--- src/rtl/program_loader.sv ---
// Boot loader: framed byte stream -> big-endian 32-bit words written to instruction memory from word 0.
// Latency: every output is registered; one edge from the deciding accept (or start) to the visible effect.
// Backpressure: rx_ready is high only while a frame byte is expected and drops for the one-cycle memory write.
module program_loader #(
    parameter int ADDR_WIDTH = 6,
    parameter int TIMEOUT    = 1000000
) (
    input  logic                  CLK,
    input  logic                  RST,
    input  logic                  start,
    input  logic [7:0]            rx_data,
    input  logic                  rx_valid,
    output logic                  rx_ready,
    output logic                  imem_we,
    output logic [ADDR_WIDTH-1:0] imem_addr,
    output logic [31:0]           imem_wdata,
    output logic                  cpu_run,
    output logic                  busy,
    output logic                  done,
    output logic                  error,
    output logic [1:0]            err_code
);

    typedef enum logic [2:0] {
        S_IDLE, S_LEN_HI, S_LEN_LO, S_DATA, S_WRITE, S_CSUM, S_DONE, S_ERROR
    } state_e;

    // Largest legal word count is the full memory depth.
    localparam logic [16:0] CAPACITY = 17'(1) << ADDR_WIDTH;
    localparam bit          TMO_EN   = (TIMEOUT != 0);
    localparam logic [31:0] TMO_LAST = (TIMEOUT > 0) ? 32'(TIMEOUT - 1) : 32'd0;

    state_e                  state_q, state_d;
    logic [15:0]             len_q, len_d;
    logic [15:0]             word_idx_q, word_idx_d;
    logic [1:0]              byte_idx_q, byte_idx_d;
    logic [23:0]             shift_q, shift_d;
    logic [7:0]              xsum_q, xsum_d;
    logic [31:0]             tmo_q, tmo_d;
    logic [ADDR_WIDTH-1:0]   addr_q, addr_d;
    logic [31:0]             wdata_q, wdata_d;
    logic [1:0]              err_code_q, err_code_d;
    logic                    rx_ready_q, rx_ready_d;
    logic                    we_q, we_d;
    logic                    busy_q, busy_d;
    logic                    done_q, done_d;
    logic                    error_q, error_d;
    logic                    accept;

    // rx_ready_q is high exactly in the byte-receiving states, so it doubles as the handshake qualifier.
    assign accept = rx_valid & rx_ready_q;

    // Next-state logic: frame parsing, word assembly, checksum and idle timeout.
    always_comb begin
        state_d    = state_q;
        len_d      = len_q;
        word_idx_d = word_idx_q;
        byte_idx_d = byte_idx_q;
        shift_d    = shift_q;
        xsum_d     = xsum_q;
        tmo_d      = '0;
        addr_d     = addr_q;
        wdata_d    = wdata_q;
        err_code_d = err_code_q;

        case (state_q)
            S_IDLE, S_DONE, S_ERROR: begin
                if (start) begin
                    state_d    = S_LEN_HI;
                    word_idx_d = '0;
                    byte_idx_d = '0;
                    xsum_d     = '0;
                    err_code_d = 2'd0;
                end
            end
            S_LEN_HI: begin
                if (accept) begin
                    len_d[15:8] = rx_data;
                    xsum_d      = xsum_q ^ rx_data;
                    state_d     = S_LEN_LO;
                end
            end
            S_LEN_LO: begin
                if (accept) begin
                    len_d[7:0] = rx_data;
                    xsum_d     = xsum_q ^ rx_data;
                    if ({1'b0, len_q[15:8], rx_data} > CAPACITY) begin
                        state_d    = S_ERROR;
                        err_code_d = 2'd1;
                    end else if ({len_q[15:8], rx_data} == 16'd0) begin
                        state_d = S_CSUM;
                    end else begin
                        state_d = S_DATA;
                    end
                end
            end
            S_DATA: begin
                if (accept) begin
                    xsum_d     = xsum_q ^ rx_data;
                    byte_idx_d = byte_idx_q + 2'd1;
                    if (byte_idx_q == 2'd3) begin
                        // Fourth byte goes straight into the write word; the shifter holds the first three.
                        wdata_d = {shift_q, rx_data};
                        addr_d  = word_idx_q[ADDR_WIDTH-1:0];
                        state_d = S_WRITE;
                    end else begin
                        shift_d = {shift_q[15:0], rx_data};
                    end
                end
            end
            S_WRITE: begin
                word_idx_d = word_idx_q + 16'd1;
                state_d    = (word_idx_q == len_q - 16'd1) ? S_CSUM : S_DATA;
            end
            S_CSUM: begin
                if (accept) begin
                    if (rx_data == xsum_q) begin
                        state_d = S_DONE;
                    end else begin
                        state_d    = S_ERROR;
                        err_code_d = 2'd2;
                    end
                end
            end
            default: state_d = S_IDLE;
        endcase

        // Idle counter only runs while a byte is expected; any accept restarts it.
        if (rx_ready_q && !accept) begin
            tmo_d = tmo_q + 32'd1;
            if (TMO_EN && tmo_q == TMO_LAST) begin
                state_d    = S_ERROR;
                err_code_d = 2'd3;
            end
        end
    end

    // Output flags decoded from the next state so they appear registered, one edge after the cause.
    always_comb begin
        rx_ready_d = state_d inside {S_LEN_HI, S_LEN_LO, S_DATA, S_CSUM};
        we_d       = (state_d == S_WRITE);
        busy_d     = rx_ready_d | we_d;
        done_d     = (state_d == S_DONE);
        error_d    = (state_d == S_ERROR);
    end

    // State and output registers; reset returns to IDLE with every output low.
    always_ff @(posedge CLK or negedge RST) begin
        if (!RST) begin
            state_q    <= S_IDLE;
            len_q      <= '0;
            word_idx_q <= '0;
            byte_idx_q <= '0;
            shift_q    <= '0;
            xsum_q     <= '0;
            tmo_q      <= '0;
            addr_q     <= '0;
            wdata_q    <= '0;
            err_code_q <= '0;
            rx_ready_q <= 1'b0;
            we_q       <= 1'b0;
            busy_q     <= 1'b0;
            done_q     <= 1'b0;
            error_q    <= 1'b0;
        end else begin
            state_q    <= state_d;
            len_q      <= len_d;
            word_idx_q <= word_idx_d;
            byte_idx_q <= byte_idx_d;
            shift_q    <= shift_d;
            xsum_q     <= xsum_d;
            tmo_q      <= tmo_d;
            addr_q     <= addr_d;
            wdata_q    <= wdata_d;
            err_code_q <= err_code_d;
            rx_ready_q <= rx_ready_d;
            we_q       <= we_d;
            busy_q     <= busy_d;
            done_q     <= done_d;
            error_q    <= error_d;
        end
    end

    assign rx_ready   = rx_ready_q;
    assign imem_we    = we_q;
    assign imem_addr  = addr_q;
    assign imem_wdata = wdata_q;
    assign busy       = busy_q;
    assign done       = done_q;
    assign cpu_run    = done_q;
    assign error      = error_q;
    assign err_code   = err_code_q;

endmodule

--- config.mk ---
export PLATFORM = ihp-sg13g2
export DESIGN_NAME = program_loader
export DESIGN_NICKNAME = d
export VERILOG_FILES = /design/src/rtl/program_loader.sv
export SDC_FILE = /design/constraint.sdc
export NUM_CORES = 1
export LEC_CHECK = 0
export ABC_AREA = 1
export BUFFER_PORTS_ARGS = -buffer_cell sg13g2_buf_2
export CAP_MARGIN = 20
export CORE_ASPECT_RATIO = 1.25
export CORE_MARGIN = 22
export CORE_UTILIZATION = 45
export DETAILED_ROUTE_END_ITERATION = 8
export MAX_ROUTING_LAYER = Metal4
export SYNTH_ARGS = -nofsm -noshare
export SYNTH_HDL_FRONTEND = slang
export SYNTH_SLANG_ARGS = --single-unit
--- constraint.sdc ---
create_clock -name CLK -period 4.2 [get_ports CLK]
set_input_delay 0 -clock CLK [delete_from_list [all_inputs] [get_ports CLK]]
set_output_delay 0 -clock CLK [all_outputs]
set_load 0.005 [all_outputs]
==> impl_metrics.tcl, run 1 <==
set metrics [dict create \
    p_leak_nw 842.1 \
    num_vias 5430 \
    track_usage 0.09509 \
    cts_tree "done" \
    r2r_slack_ns 1.97 \
    startpoint_type "flip-flop" \
    core_region_area_sq_um 26560 \
    antenna_left 0 \
    row_count 48 \
    drive_gt1_frac 0.1239 \
    routabilityCongestion 0.6175 \
    cts_buffers 49 \
    first_pass_iters 4 \
    synth_cells 739 \
    fin_skew_ns 0.005782 \
    cts_setup_buffers 0 \
    die_area_sq_um 43370 \
    io_buffers 57 \
    yosys_warnings 1 \
    tightest_slew_ns 0.3965 \
    ctsResizeCount 0 \
    clock_path_buffers 3 \
    finalSetupViolCount 0 \
    ys_seq_area_frac 0.5907 \
    final_common_cell "dfrbpq_1" \
    ctsRootBufferMaster "buf_8" \
    synth-seq-cells 146 \
    drt_iter0_drc 251 \
    grt_pass1_wl_microns 34520 \
    num_tap_cells 0 \
    drc 0 \
    cp-end-kind "flip-flop" \
    grt_pass1_vias 5445 \
    drv_fanout 1 \
    nFillCells 1421 \
    period_share 0.5302 \
    die_x_microns 190.7 \
    antenna_found_initial 0 \
    vias_per_cell 6.060 \
    htreeDepth 5 \
    ios 58 \
    final_cell_mix "dfrbpq_1 (146), inv_1 (118), nand2_1 (115), nor2_1 (87), o21ai_1 (84)" \
    start_util 0.4559 \
    drv_slew 0 \
    rsz0062_at_grt "no" \
    cp_data_required_time_ns 4.45 \
    wl_microns 21430 \
    clock_latency_ns 0.37 \
    hold_buffers 10 \
    synth_nets 751 \
    cts_sinks 146 \
    synth_area_sq_um 12110 \
    area_growth_syn_to_layout_pct 20.29 \
    path_class "reg2reg" \
    die-height_microns 227.4 \
    cts.reportedPaths.clkPinSlew_ns 0.03 \
    status "complete, but fails checks" \
    p_per_area_nw_per_um2 344.2 \
    finalHoldViolations 0 \
    period_needed_ns 2.227 \
    worstPathArrival_ns 2.48 \
    final_nets 896 \
    slew_headroom 0.8419 \
    diodes 0 \
    drv_cap 0 \
    grt_max_degree 17 \
    place_hpwl_microns 16030 \
    p_total_mw 5.013 \
    wire_per_inst_microns 23.91 \
    fin_setup_tns_ns 0 \
    yosysUniqueCellTypes 22 \
    violations "max-fanout violations" \
    ir_worst_vdd_v 0.003688 \
    grt-ovfl-total 0 \
    syn_avg_cell_area_sq_um 16.39 \
    hold_class "in2reg" \
    worstPathMaxFanout 5 \
    fmax_mhz 449.1 \
]
==> stage by stage <==
stage	setup slack [ns]	hold slack, ns	area, sq um	util	instances
6_report	1.973	0.03223	14570	0.5484	896
5_1_grt	1.681	0.03660	14570	0.5484	896
4_1_cts	1.984	0.01863	14570	0.5484	896
3_5_place_dp	1.997	0.2288	12820	0.4827	823
3_3_place_gp	2.145	0.2243	12820	0.4827	823
2_1_floorplan	2.376	0.09701	12110	-	739
==> synth_stat cells <==
master    instances  area, sq um
dfrbpq_1        146         7152
nand2_1         115        834.6
inv_1           104        566.1
nor2_1           87        631.4
o21ai_1          84        762.0
nor3_1           48        435.5
xnor2_1          26        377.4
buf_1            22        159.7
a21oi_1          21        190.5
nand3_1          15        136.1
nor4_1           13        141.5
nor2b_1          12        108.9
nand4_1          11        119.8
mux2_1           10        181.4
xor2_1            9        130.6
nand2b_1          6        54.43
nor3_2            4        65.32
and2_1            2        18.14
a22oi_1           1        10.85
nand2_2           1        10.89
or2_1             1        9.072
or3_1             1        12.70
==> path summary, 6_finish.rpt <==
check	from	endpoint	depth (start not counted)
worst max register to register	tmo_q[0]$_DFF_PN0_	tmo_q[28]$_DFF_PN0_	10
worst min register to register	imem_wdata[1]$_DFFE_PN0P_	imem_wdata[1]$_DFFE_PN0P_	2
worst max-delay path	tmo_q[0]$_DFF_PN0_	tmo_q[28]$_DFF_PN0_	10
max in group asynchronous	RST	imem_wdata[30]$_DFFE_PN0P_	7
worst min-delay path	start	word_idx_q[14]$_DFFE_PN0P_	4
min in group asynchronous	RST	tmo_q[27]$_DFF_PN0_	2
==> final cells by class <==
class                      instances  area (sq um)  area share
timing repair buffer             116          1036     0.07113
clock buffer                      49          1504      0.1033
sequential                       146          7152      0.4910
inverter                         104         566.1     0.03886
multi-input combinational        467          4231      0.2905
clock inverter                    14         76.20    0.005232
==> critical path: stages (launching register included) <==
cell and delay, ns:
dfrbpq_1 0.21, nand3_1 0.16, nor3_2 0.15, nand4_1 0.20, nor3_2 0.16, nand4_1 0.22
nor3_2 0.17, nand4_1 0.29, nor4_1 0.32, nand2_1 0.14, nor2b_1 0.10
==> routing by layer <==
metal	track usage	vias to the layer above	routed length [microns]	part of all wire
Metal5	-	-	0	0
Metal4	0.0007233	0	737	0.034
Metal3	0.1031	157	9161	0.43
Metal2	0.1791	2457	11530	0.54
Metal1	-	2816	-	-
==> where the power goes <==
group          switching, mW  internal [mW]
registers              0.157           2.43
logic                  0.464          0.338
clock network          0.488           1.14
total                   1.11           3.90
==> flip-flops by register name, summed over array words and instances (netlist names) <==
register	count
imem_wdata	32
imem_addr	6
len_q	16
busy	1
cpu_run	1
word_idx_q	16
err_code	2
tmo_q	32
shift_q	24
state_q	3
rx_ready	1
xsum_q	8
imem_we	1
byte_idx_q	2
error	1
==> kinds of logic (layout without fill, tap and decap cells) <==
kind of cell | after synthesis | in the layout | share of synthesized area
AOI/OAI and AO/OA | 106 | 106 | 0.07956
xor gates and xnor gates | 35 | 35 | 0.04195
buffers and inverters | 126 | 283 | 0.05993
DFF | 146 | 146 | 0.5907
muxes | 10 | 10 | 0.01498
and+or+nand+nor | 316 | 316 | 0.2129
(Power assumes the default switching activity.)
==> inputs of run 2 (changes only) <==
ABC_AREA = 0   (was 1)
clock period = 2.1 ns   (was 4.2 ns; I/O delays follow)
==> run 2 against run 1 <==
The run still ends with max-fanout violations unresolved. Final cell count is 10% lower. Power rose by 110%. Critical path depth decreased by 4. Critical endpoint is now state_q[1]$_DFF_PN0_. Largest cell class unchanged. Highest routed layer unchanged.
==> impl_metrics.tcl, run 2 <==
set metrics [dict create \
    crit_cells 6 \
    clock_latency_ns 0.37 \
    slew_headroom 0.8287 \
    drv_slew 0 \
    ir_worst_vdd_v 0.007813 \
    vias_per_cell 6.488 \
    worstPathMaxFanout 7 \
    path_class "reg2reg" \
    critPathBufInv 0 \
    synth-seq-cells 146 \
    p_per_area_nw_per_um2 700.2 \
    grt_max_degree 17 \
    yosys_warnings 1 \
    drv_cap 0 \
    finalSetupViolCount 0 \
    drt_iter0_drc 319 \
    status "complete, but fails checks" \
    placed_cells 732 \
    antenna_found_initial 0 \
    drc 0 \
    synth.top_cell.area_share 0.5497 \
    cts.reportedPaths.clkPinSlew_ns 0.03 \
    min_path_cells 3 \
    row_count 50 \
    ios 58 \
    p_leak_nw 949.9 \
    wl_microns 23250 \
    drv_fanout 1 \
    synth_nets 689 \
    synth_area_sq_um 13010 \
    cp_slowest_cell "or4_1" \
    startpoint_type "flip-flop" \
    cp-end-kind "flip-flop" \
    final_nets 804 \
    grt_pass1_wl_microns 36760 \
    grt_pass1_vias 5418 \
    cts_buffers 49 \
    ys_seq_area_frac 0.5497 \
    crit_chain "or4_1 -> nor4_1 -> mux2_1 -> or3_1 -> nor4_1 -> a22oi_1" \
    wl_metal3_microns 10060 \
    fin_setup_tns_ns 0 \
    seq_area_sq_um 7152 \
    multiInputGateArea_sq_um 5334 \
    die-height_microns 234.1 \
    final_cell_mix "dfrbpq_1 (146), mux2_1 (77), nor2_1 (67), buf_2 (57), buf_1 (53)" \
    finalHoldViolations 0 \
    synth_cells 677 \
    wl_metal2_microns 12550 \
    num_tap_cells 0 \
    rsz0062_at_grt "no" \
    cp_top_family "simple AND/OR/NAND/NOR gates" \
    ff2ff_path_depth 6 \
    io_buffers 57 \
    path_common_cell "nor4_1" \
    die_area_sq_um 45910 \
    ys.flop_type "dfrbpq_1" \
    syn_avg_cell_area_sq_um 19.22 \
    fin_skew_ns 0.005580 \
    grt-ovfl-total 0 \
    wire_per_inst_microns 28.92 \
    track_usage 0.09594 \
    fin_cells 804 \
    cp_data_required_time_ns 2.33 \
    first_pass_iters 4 \
    die_x_microns 196.1 \
    slowest_delay_ns 0.30 \
    synth_area_leaders "dfrbpq_1 (55%), mux2_1 (11%), xor2_1 (3.8%)" \
    core_region_area_sq_um 28670 \
    antenna_left 0 \
    ctsRootBufferMaster "buf_8" \
    yosysUniqueCellTypes 32 \
    period_needed_ns 1.622 \
    netlist.top_cell.by_area "dfrbpq_1" \
    violations "max-fanout violations" \
    htreeDepth 5 \
    place_hpwl_microns 16540 \
    final_common_cell "dfrbpq_1" \
    diodes 0 \
    cts_sinks 146 \
    clock_path_buffers 3 \
    routabilityCongestion 0.6507 \
    drive_gt1_frac 0.1393 \
    tightest_slew_ns 0.4294 \
    metal4_length_microns 640 \
    hold_class "in2reg" \
    area_growth_syn_to_layout_pct 16.75 \
    start_util 0.4539 \
    num_vias 5216 \
    fmax_mhz 616.6 \
    worstPathArrival_ns 1.85 \
    yosysMostFrequentCell "dfrbpq_1" \
    cts_tree "done" \
    period_share 0.7722 \
    nFillCells 1539 \
    yosys-top-cells-count "dfrbpq_1 (146), mux2_1 (77), nor2_1 (67)" \
]
run 2: kinds of logic after synthesis:
group | after synthesis | synth area share
AND/OR/NAND/NOR | 258 | 0.1834
flip-flops | 146 | 0.5497
multiplexers | 77 | 0.1074
buffers and inverters | 67 | 0.04030
AO/OA/AOI/OAI | 66 | 0.04894
XOR/XNOR | 63 | 0.07028
run 2: area by class of cell:
type,instances,area share
clock buffer,49,0.09902
clock inverter,14,0.005017
inverter,11,0.003942
multi-input combinational,464,0.3512
sequential,146,0.4709
timing repair buffer,120,0.07000
run 2: report_power, final:
group	total (mW)	internal [mW]	switching (mW)
registers	5.46	4.96	0.492
logic	1.91	1.03	0.879
clock network	3.27	2.28	0.997
run 2: worst paths after layout:
kind / slack (ns) / from / endpoint
setup / recovery: 0.48 / len_q[1]$_DFFE_PN0P_ / state_q[1]$_DFF_PN0_
hold / removal: 0.02 / start / word_idx_q[9]$_DFFE_PN0P_
setup reg to reg: 0.48 / len_q[1]$_DFFE_PN0P_ / state_q[1]$_DFF_PN0_
hold reg to reg: 0.28 / imem_addr[0]$_DFFE_PN0P_ / imem_addr[0]$_DFFE_PN0P_
max in group asynchronous: 1.09 / RST / imem_wdata[26]$_DFFE_PN0P_
min in group asynchronous: 0.26 / RST / busy$_DFF_PN0_
run 2: metal layers:
metal   GRT usage  share of wire
Metal5          -              0
Metal4   0.001073          0.028
Metal3     0.1054           0.43
Metal2     0.1784           0.54
run 2: timing repair:
action,in CTS,in global routing
setup buffers,0,0
gates resized for setup,0,0
endpoints found under the hold margin,40,0
hold buffers,9,0
run 2: metrics by stage:
| stage | area (sq um) | utilization | power, mW | hold slack, ns | setup WS [ns] |
|---|---|---|---|---|---|
| after floorplan | 13010 | - | 6.678 | 0.09701 | 0.5660 |
| after global routing | 15190 | 0.5299 | 11.10 | 0.02456 | 0.3493 |
| after global placement | 13460 | 0.4696 | 7.283 | 0.2330 | 0.5568 |
| after detailed placement | 13460 | 0.4696 | 7.364 | 0.2314 | 0.5209 |
| final | 15190 | 0.5299 | 10.64 | 0.02455 | 0.4783 |
| after CTS | 15190 | 0.5299 | 10.68 | 0.01577 | 0.4991 |
run 2: worst reg2reg max path, stage by stage, from the launching register on:
cell,delay (ns)
dfrbpq_1,0.24
or4_1,0.30
nor4_1,0.23
mux2_1,0.22
or3_1,0.17
nor4_1,0.22
a22oi_1,0.09
==> inputs of run 3 (changes only) <==
ABC_AREA = 1   (was 0)
PLACE_DENSITY = 0.67   (was default)
clock period = 1.3 ns   (was 2.1 ns; I/O delays follow)
==> run 3 against run 2 <==
The run ends with max-fanout violations, negative setup slack unresolved. Sequential power grew 52%. Setup slack lost 1.0 ns. Final cell count grew 33%. Critical path depth grew 8. Sequential share of layout area shrank 4.4 points. Die area shrank 5.5%. Clock power grew 61%. Power grew 60%. Utilization grew 10 points.
==> impl_metrics.tcl, run 3 (synthesized netlist as in run 1, its figures left out) <==
set metrics [dict create \
    status "complete, but fails checks" \
    violations "max-fanout violations, negative setup slack" \
    num_tap_cells 0 \
    drt_iter0_drc 301 \
    hold_slack_ns 0.05089 \
    final_common_cell "buf_1" \
    internal-power_mw 13.01 \
    worst_slack_ns -0.5480 \
    p_seq_frac 0.490 \
    path_common_cell "nor3_2" \
    r2r_end "tmo_q[30]$_DFF_PN0_" \
    cp_data_required_time_ns 1.55 \
    vias_per_cell 5.728 \
    p_leak_nw 739.0 \
    switching_share 0.2334 \
    die_x_microns 190.7 \
    finalHoldViolations 0 \
    stdcell_area_sq_um 16780 \
    worstPathArrival_ns 2.10 \
    cp_slowest_cell "dfrbpq_2" \
    num_vias 6146 \
    final_nets 1073 \
    cp-end-kind "flip-flop" \
    slowest_delay_ns 0.19 \
    htreeDepth 5 \
    p_comb_frac 0.199 \
    crit_chain "nand3_1 -> nor3_2 -> nand4_1 -> nor3_2 -> nand4_1 -> buf_2 -> nor3_2 -> nand4_1 -> buf_2 -> nor3_2 -> nand3_1 -> buf_2 -> nand2_2 -> a21oi_2" \
    p_total_mw 16.97 \
    row_count 48 \
    tightest_slew_ns 0.2429 \
    drive_gt1_frac 0.2796 \
    fmax_mhz 541.1 \
    power.switching_mw 3.961 \
    ir_worst_vdd_v 0.008641 \
    start_util 0.4559 \
    ff2ff_path_depth 14 \
    ctsRootBufferMaster "buf_8" \
    core_region_area_sq_um 26560 \
    clock_latency_ns 0.37 \
    grt-ovfl-total 0 \
    track_usage 0.1070 \
    pre_cts_slack_ns -0.5149 \
    die-height_microns 227.4 \
    io_buffers 57 \
    final_cell_mix "buf_1 (171), dfrbpq_1 (137), inv_1 (99), buf_2 (92), nand2_1 (87)" \
    wire_per_inst_microns 23.47 \
    period_needed_ns 1.848 \
    first_pass_iters 7 \
    place_area_sq_um 13990 \
    path_class "reg2reg" \
    worstPathMaxFanout 4 \
    p_clk_frac 0.311 \
    diodes 0 \
    grt_max_degree 17 \
    ios 58 \
    fin_setup_tns_ns -11.51 \
    r2r-start "tmo_q[1]$_DFF_PN0_" \
    wl_microns 25180 \
    antenna_found_initial 0 \
    drc 0 \
    critPathBufInv 3 \
    hold_class "in2async" \
    startpoint_type "flip-flop" \
    rsz0062_at_grt "yes" \
    cts.reportedPaths.clkPinSlew_ns 0.03 \
    nFillCells 1303 \
    fin_cells 1073 \
    slew_headroom 0.9031 \
    r2r_slack_ns -0.55 \
    routabilityCongestion 0.6227 \
    utilization 0.6318 \
    period_share 1.422 \
    placed_cells 952 \
    cts_sinks 146 \
    drv_cap 0 \
    drv_fanout 1 \
    die_area_sq_um 43370 \
    fin_skew_ns 0.008699 \
    cp_top_family "simple AND/OR/NAND/NOR gates" \
    grt_pass1_vias 6110 \
    cts_tree "done" \
    finalSetupViolCount 36 \
    antenna_left 0 \
    place_hpwl_microns 17540 \
    cts_buffers 49 \
    area_growth_syn_to_layout_pct 38.58 \
    clock_path_buffers 3 \
    p_per_area_nw_per_um2 1011 \
    drv_slew 0 \
    grt_pass1_wl_microns 39310 \
]
run 3: per-layer routing:
| layer | global-route usage | routed length (microns) | vias to the layer above |
|---|---|---|---|
| Metal5 | - | 0 | - |
| Metal4 | 0 | 795 | 0 |
| Metal3 | 0.1084 | 9839 | 156 |
| Metal1 | - | - | 3160 |
| Metal2 | 0.2123 | 14550 | 2830 |
run 3: worst register-to-register path: cells and delay by family (launching register included):
family	cells	stage delay [ns]
flops	1	0.19
simple gates	10	1.16
buf+inv	3	0.34
compound gates	1	0.03
run 3: repair_timing:
action	4_1_cts	5_1_grt
gates resized for setup	52	107
hold buffers	10	0
setup buffers	64	29
pin swaps	28	40
endpoints found under the hold margin	39	0
setup endpoints to repair	51	131
run 3: how the worst max path moves through the flow:
| stage | slack, ns | from | to | cells after the start |
|---|---|---|---|---|
| floorplan | -0.51 | tmo_q[0]$_DFF_PN0_ | tmo_q[28]$_DFF_PN0_ | 10 |
| global placement | -0.42 | len_q[1]$_DFFE_PN0P_ | busy$_DFF_PN0_ | 14 |
| detailed placement | -0.51 | len_q[1]$_DFFE_PN0P_ | busy$_DFF_PN0_ | 16 |
| CTS | -0.47 | len_q[0]$_DFFE_PN0P_ | busy$_DFF_PN0_ | 17 |
| global route | -0.64 | tmo_q[1]$_DFF_PN0_ | tmo_q[27]$_DFF_PN0_ | 14 |
| finish | -0.55 | tmo_q[1]$_DFF_PN0_ | tmo_q[30]$_DFF_PN0_ | 14 |
run 3: power by group through the flow:
| stage | Clock, mW | Combinational, mW | Sequential, mW |
|---|---|---|---|
| floorplan | 0 | 1.72 | 8.27 |
| global placement | 0 | 2.94 | 8.28 |
| detailed placement | 0 | 3.04 | 8.33 |
| CTS | 5.32 | 3.20 | 8.30 |
| global route | 5.53 | 3.76 | 8.41 |
| finish | 5.28 | 3.38 | 8.32 |
run 3: final cells by class:
cell class                      instances  area, sq um  area share
Multi-Input combinational cell        467         4768      0.2841
Clock inverter                         14        76.20    0.004541
Inverter                              104        626.0     0.03730
Clock buffer                           49         1504     0.08963
Sequential cell                       146         7169      0.4272
Timing Repair Buffer                  293         2638      0.1572
